`src/rtl/instr_fetch_decode_if.sv`:
```
// Instruction-memory fetch port between the fetch/decode controller (master)
// and the instruction memory (slave).
interface instr_fetch_decode_if;
    logic       imem_req;
    logic [7:0] imem_addr;
    logic       imem_rdy;
    logic [7:0] instr;

    // Handshake: imem_req rises with a stable imem_addr and holds until a cycle with
    // imem_rdy=1; that cycle transfers instr. imem_rdy is ignored while imem_req=0.
    modport master (output imem_req, output imem_addr, input imem_rdy, input instr);
    modport slave  (input imem_req, input imem_addr, output imem_rdy, output instr);
endinterface

```
`src/rtl/instr_fetch_decode.sv`:
```
// Multi-cycle fetch/decode controller for the 8-bit processor:
// IDLE -> FETCH -> DECODE -> EXEC -> (WB) -> FETCH, stopping in HALT.
module instr_fetch_decode #(
    parameter logic [7:0] RESET_PC = 8'h00,
    parameter int         ISA_W    = 8
) (
    input  logic                        clk,
    input  logic                        rst_n,
    input  logic                        start,
    instr_fetch_decode_if.master        imem,
    output logic [1:0]                  rf_raddr_a,
    output logic [1:0]                  rf_raddr_b,
    output logic [2:0]                  imm3,
    output logic [4:0]                  imm5,
    output logic                        alu_op,
    output logic                        alu_b_sel,
    input  logic                        alu_zero,
    output logic                        rf_we,
    output logic [1:0]                  rf_waddr,
    output logic [7:0]                  pc,
    output logic                        halted,
    output logic                        busy,
    output logic [2:0]                  dbg_state
);

    if (ISA_W != 8) begin : g_isa_check
        $error("instr_fetch_decode supports only ISA_W = 8");
    end

    typedef enum logic [2:0] {
        S_IDLE   = 3'd0,
        S_FETCH  = 3'd1,
        S_DECODE = 3'd2,
        S_EXEC   = 3'd3,
        S_WB     = 3'd4,
        S_HALT   = 3'd5
    } state_t;

    localparam logic [1:0] OP_ALU  = 2'b00;
    localparam logic [1:0] OP_ALUI = 2'b01;
    localparam logic [1:0] OP_BR   = 2'b10;

    state_t           state_q, state_d;
    logic [7:0]       pc_q, pc_d;
    logic [ISA_W-1:0] instr_q, instr_d;
    logic             zero_q, zero_d;

    logic [1:0] op;
    logic [1:0] rd;
    logic [7:0] br_off;
    logic       br_taken;
    logic       dec_valid;

    assign op       = instr_q[7:6];
    assign rd       = instr_q[5:4];
    assign br_off   = {{3{instr_q[4]}}, instr_q[4:0]};
    // cond=0 branches always; cond=1 uses the flag left by the last ALU/ALUI EXEC.
    assign br_taken = !instr_q[5] || zero_q;

    always_comb begin
        state_d = state_q;
        pc_d    = pc_q;
        instr_d = instr_q;
        zero_d  = zero_q;
        case (state_q)
            S_IDLE: begin
                if (start) state_d = S_FETCH;
            end
            S_FETCH: begin
                if (imem.imem_rdy) begin
                    instr_d = imem.instr;
                    state_d = S_DECODE;
                end
            end
            S_DECODE: state_d = S_EXEC;
            S_EXEC: begin
                case (op)
                    OP_ALU, OP_ALUI: begin
                        zero_d  = alu_zero;
                        pc_d    = pc_q + 8'd1;
                        state_d = S_WB;
                    end
                    OP_BR: begin
                        pc_d    = br_taken ? (pc_q + 8'd1 + br_off) : (pc_q + 8'd1);
                        state_d = S_FETCH;
                    end
                    default: begin
                        if (instr_q[5:0] == 6'd0) begin
                            pc_d    = pc_q + 8'd1;
                            state_d = S_FETCH;
                        end else begin
                            state_d = S_HALT;
                        end
                    end
                endcase
            end
            S_WB:    state_d = S_FETCH;
            S_HALT:  state_d = S_HALT;
            default: state_d = S_IDLE;
        endcase
    end

    // Decode fields are only driven while an instruction is in flight; otherwise zero.
    always_comb begin
        dec_valid  = (state_q == S_DECODE) || (state_q == S_EXEC) || (state_q == S_WB);
        rf_raddr_a = 2'b00;
        rf_raddr_b = 2'b00;
        imm3       = 3'b000;
        imm5       = 5'b00000;
        alu_op     = 1'b0;
        alu_b_sel  = 1'b0;
        if (dec_valid) begin
            case (op)
                OP_ALU: begin
                    rf_raddr_a = rd;
                    rf_raddr_b = instr_q[3:2];
                    alu_op     = ~instr_q[0];
                end
                OP_ALUI: begin
                    rf_raddr_a = rd;
                    imm3       = instr_q[2:0];
                    alu_op     = ~instr_q[3];
                    alu_b_sel  = 1'b1;
                end
                OP_BR:   imm5 = instr_q[4:0];
                default: ;
            endcase
        end
        rf_we          = (state_q == S_WB);
        rf_waddr       = (state_q == S_WB) ? rd : 2'b00;
        imem.imem_req  = (state_q == S_FETCH);
        imem.imem_addr = pc_q;
        pc             = pc_q;
        halted         = (state_q == S_HALT);
        busy           = (state_q != S_IDLE) && (state_q != S_HALT);
        dbg_state      = state_q;
    end

    always_ff @(posedge clk or negedge rst_n) begin
        if (!rst_n) begin
            state_q <= S_IDLE;
            pc_q    <= RESET_PC;
            instr_q <= '0;
            zero_q  <= 1'b0;
        end else begin
            state_q <= state_d;
            pc_q    <= pc_d;
            instr_q <= instr_d;
            zero_q  <= zero_d;
        end
    end

endmodule

```
`src/flat_wrapper.sv`:
```
// flat-port wrapper written by rule: the top's interface ports become plain ports
module instr_fetch_decode_flat 
#(
    parameter logic [7:0] RESET_PC = 8'h00,
    parameter int         ISA_W    = 8
)
  (clk, rst_n, start, rf_raddr_a, rf_raddr_b, imm3, imm5, alu_op, alu_b_sel, alu_zero, rf_we, rf_waddr, pc, halted, busy, dbg_state, imem_imem_req, imem_imem_addr, imem_imem_rdy, imem_instr);
  instr_fetch_decode_if imem_i ();
  input  logic clk;
  input  logic rst_n;
  input  logic start;
  output logic [1:0] rf_raddr_a;
  output logic [1:0] rf_raddr_b;
  output logic [2:0] imm3;
  output logic [4:0] imm5;
  output logic alu_op;
  output logic alu_b_sel;
  input  logic alu_zero;
  output logic rf_we;
  output logic [1:0] rf_waddr;
  output logic [7:0] pc;
  output logic halted;
  output logic busy;
  output logic [2:0] dbg_state;
  output wire logic [$bits(imem_i.imem_req)-1:0] imem_imem_req;
  output wire logic [$bits(imem_i.imem_addr)-1:0] imem_imem_addr;
  input wire logic [$bits(imem_i.imem_rdy)-1:0] imem_imem_rdy;
  input wire logic [$bits(imem_i.instr)-1:0] imem_instr;
  assign imem_imem_req = imem_i.imem_req;
  assign imem_imem_addr = imem_i.imem_addr;
  assign imem_i.imem_rdy = imem_imem_rdy;
  assign imem_i.instr = imem_instr;
  instr_fetch_decode #(.RESET_PC(RESET_PC), .ISA_W(ISA_W)) u_core (.clk(clk), .rst_n(rst_n), .start(start), .imem(imem_i), .rf_raddr_a(rf_raddr_a), .rf_raddr_b(rf_raddr_b), .imm3(imm3), .imm5(imm5), .alu_op(alu_op), .alu_b_sel(alu_b_sel), .alu_zero(alu_zero), .rf_we(rf_we), .rf_waddr(rf_waddr), .pc(pc), .halted(halted), .busy(busy), .dbg_state(dbg_state));
endmodule
```
`config.mk`:
```
export PLATFORM = asap7
export DESIGN_NAME = instr_fetch_decode_flat
export DESIGN_NICKNAME = d
export VERILOG_FILES = /design/src/rtl/instr_fetch_decode_if.sv /design/src/rtl/instr_fetch_decode.sv /design/src/flat_wrapper.sv
export SDC_FILE = /design/constraint.sdc
export NUM_CORES = 1
export LEC_CHECK = 0
export BUFFER_PORTS_ARGS = -buffer_cell BUFx3_ASAP7_75t_R
export CAP_MARGIN = 25
export CORE_MARGIN = 1
export CORE_UTILIZATION = 25
export CORNER = BC
export CTS_BUF_LIST = BUFx8_ASAP7_75t_R
export DETAILED_ROUTE_END_ITERATION = 10
export PLACE_DENSITY = 0.42
export REMOVE_ABC_BUFFERS = 1
export SYNTH_ARGS = -nofsm -noshare
export SYNTH_HDL_FRONTEND = slang
export SYNTH_SLANG_ARGS = --single-unit
```
`constraint.sdc`:
```
# times in ps, capacitances in fF
create_clock -name clk -period 400 [get_ports clk]
set_input_delay 20 -clock clk [delete_from_list [all_inputs] [get_ports clk]]
set_output_delay 20 -clock clk [all_outputs]
set_load 1 [all_outputs]
```
==> impl_metrics.env <==
export IMPL_hold_buffers=9
export IMPL_seqCellArea_sq_um=7.58
export IMPL_crit_arrival_ps=255
export IMPL_path_cells="INVx1 > AND3x1 > AOI21x1 > OR3x1 > NOR2x1 > BUFx3"
export IMPL_cts_made_buffers=3
export IMPL_fin_cells=343
export IMPL_vias=2017
export IMPL_drv_slew=0
export IMPL_final_common_cell="BUFx3"
export IMPL_violations="negative hold slack"
export IMPL_core_sq_um=101
export IMPL_synth_cells=208
export IMPL_drc=0
export IMPL_fin_hold_ws_ps=-0.206
export IMPL_port_buffers=51
export IMPL_min_period_over_period_pct=68.8
export IMPL_fin_skew_ps=1.77
export IMPL_die_y_um=12.2
export IMPL_ys_ff_latch=20
export IMPL_p_seq_share_pct=28.4
export IMPL_p_int_uw=419
export IMPL_routed_via_density=5.88
export IMPL_diodes=0
export IMPL_htreeDepth=1
export IMPL_wl_um=608
export IMPL_postSynthAreaPerCell_sq_um=0.125
export IMPL_clock_power_share_pct=10.0
export IMPL_power_switching_uw=311
export IMPL_cts_tree="done"
export IMPL_fin_tns_setup_ps=0
export IMPL_synth_warnings=1
export IMPL_use_m3_pct=10.0
export IMPL_drt_first_iter_violations=29
export IMPL_busiest_layer="M2"
export IMPL_cts_resized=0
export IMPL_clk_transition_reported_paths_ps=13
export IMPL_hold_class="in -> async"
export IMPL_tightest_slew_ps=95.9
export IMPL_slowest_stage="DFFASRHQNx1"
export IMPL_max_stage_delay_ps=76
export IMPL_grt_pass1_wl_um=973
export IMPL_async_flop_share_pct=100
export IMPL_rsz0062_at_grt="no"
export IMPL_worst_setup_path_start_kind="flip-flop"
export IMPL_clock_latency_ps=35
export IMPL_dp_cells=330
export IMPL_setup_viol=0
export IMPL_placed_cell_area_sq_um=31.8
export IMPL_drt_antenna_violating_nets=0
export IMPL_grt_ovfl_total=0
export IMPL_ys_flop_type="DFFASRHQNx1"
export IMPL_nets=283
export IMPL_comb_power_share_pct=61.7
export IMPL_p_sw_share_pct=42.6
export IMPL_gp_congestion=0.541
export IMPL_cp_max_fo=16
export IMPL_grt_pass1_vias=1972
export IMPL_die_area_sq_um=149
export IMPL_cts_setup_buffers=0
export IMPL_finalHoldViolations=3
export IMPL_nFillCells=525
export IMPL_irDropWorstVdd_uv=4420
export IMPL_start_util_pct=25.7
export IMPL_fin_area_sq_um=33.1
export IMPL_required_ps=380
export IMPL_status="complete, but fails checks"
export IMPL_ioPinCount=52
export IMPL_dp_worst_setup_slack_ps=137
export IMPL_fp_row_count=37
export IMPL_ys_seq_area_share_pct=29.1
export IMPL_worst_slack_ps=125
export IMPL_maxSlewHeadroom_pct=70.0
export IMPL_cp_end_kind="primary output"
export IMPL_power_density_nw_per_um2=22000
export IMPL_layout_common_cells="51 x BUFx3, 22 x INVx1, 20 x AO21x1, 20 x DFFASRHQNx1, 20 x TIEHIx1"
export IMPL_period_minus_slack_ps=275
export IMPL_leakagePower_uw=0.0183
export IMPL_grt_max_degree=21
export IMPL_m4_usage_pct=1.82
export IMPL_drv_cap=0
export IMPL_criticalPathCategory="reg -> out"
export IMPL_first_pass_iters=4
export IMPL_dp_hpwl_um=477
export IMPL_clock_tree_root_cell="BUFx8"
export IMPL_fp_dieW_um=12.2
export IMPL_grt_util_m2_pct=11.3
export IMPL_clock_path_buffers=2
export IMPL_clkSinkCount=20
export IMPL_fmax_ghz=3.63
export IMPL_ff2ff_path_depth=7
export IMPL_yosysUniqueCellTypes=32
export IMPL_grt_use_total_pct=5.06
export IMPL_synthToLayoutAreaGrowth_pct=27.0
export IMPL_synth_area_sq_um=26.1
export IMPL_drive_above_1_share_pct=43.1
export IMPL_wl_per_cell_um=1.77
export IMPL_multi_input_area_sq_um=15.7
-- final cells by class --
class,instances,area share [%]
tie,20,2.64
inverter,22,2.91
tap,74,6.52
timing repair buffer,60,15.5
multi-input combinational,143,47.5
sequential,20,22.9
clock buffer,4,2.11
-- cell families after synthesis --
| group | after synthesis | synth area share [%] |
|---|---|---|
| compound gates | 61 | 28.0 |
| xor+xnor | 13 | 8.11 |
| buf+inv | 44 | 10.5 |
| flops | 20 | 29.1 |
| other cells | 1 | 0.168 |
| simple gates | 69 | 24.2 |
-- Yosys cell counts (2+ instances only) --
cell type     n  share of area [%]
INVx1        22                3.7
AO21x1       20                6.7
DFFASRHQNx1  20                 29
BUFx2        19                5.3
AND3x1       14                4.7
OA21x2       14                5.5
AND2x2       12                4.0
NAND2x1      12                4.0
XNOR2x2      11                6.8
NOR2x1        9                3.0
OAI21x1       8                3.6
OR3x1         6                2.0
AND4x1        5                2.0
OR4x1         5                2.0
OA211x2       4                1.8
OR2x2         3                1.0
AO211x2       2                1.8
AOI211x1      2                1.3
AOI21x1       2               0.89
AOI221x1      2                1.6
BUFx6f        2                1.1
OA31x2        2                1.7
OR5x1         2               0.89
XNOR2x1       2                1.3
-- state kept, by name (all words and copies together) (netlist names) --
register	cells
u_core.dbg_state	3
u_core.imem.imem_addr	8
u_core.instr_q	8
u_core.zero_q	1
-- path summary, 6_finish.rpt --
path	slack (ps)	start	endpoint
min	-0.2	rst_n	u_core.imem.imem_addr[3]$_DFFE_PN0P_
max reg2reg	134	u_core.imem.imem_addr[0]$_DFFE_PN0P_	u_core.imem.imem_addr[6]$_DFFE_PN0P_
max in group asynchronous	388	rst_n	u_core.dbg_state[2]$_DFFE_PN0P_
min reg2reg	50	u_core.imem.imem_addr[6]$_DFFE_PN0P_	u_core.imem.imem_addr[6]$_DFFE_PN0P_
max	125	u_core.dbg_state[2]$_DFFE_PN0P_	imm5[3]
min in group clk	6	alu_zero	u_core.zero_q$_DFFE_PN0P_
-- per-layer routing --
layer	share of wire (%)	wire length, um	vias to the layer above
M7	0	0	-
M3	48	291	82
M4	7.2	44	22
M1	-	-	808
M2	42	253	1105
M5	3.1	19	0
M6	0	0	0
-- critical path, delay by kind of cell, from the launching register on --
| family | cells | cell delay [ps] |
|---|---|---|
| AND/OR/NAND/NOR | 3 | 85 |
| AO/OA/AOI/OAI | 1 | 15 |
| buffers and inverters | 2 | 40 |
| flip-flops | 1 | 76 |
-- power by group through the flow --
stage / Sequential (uW) / Combinational, uW / Clock [uW]
6_report: 207 / 450 / 72.7
5_1_grt: 213 / 473 / 76.2
4_1_cts: 208 / 455 / 73.9
3_5_place_dp: 210 / 451 / 0
3_3_place_gp: 210 / 452 / 0
2_1_floorplan: 197 / 340 / 0
-- stage by stage --
stage                     utilization [%]  power, uW
after floorplan                         -        537
after global placement               31.3        662
after detailed placement             31.3        661
after CTS                            32.6        736
after global routing                 32.6        762
final                                32.6        730
(Power assumes the default switching activity.)
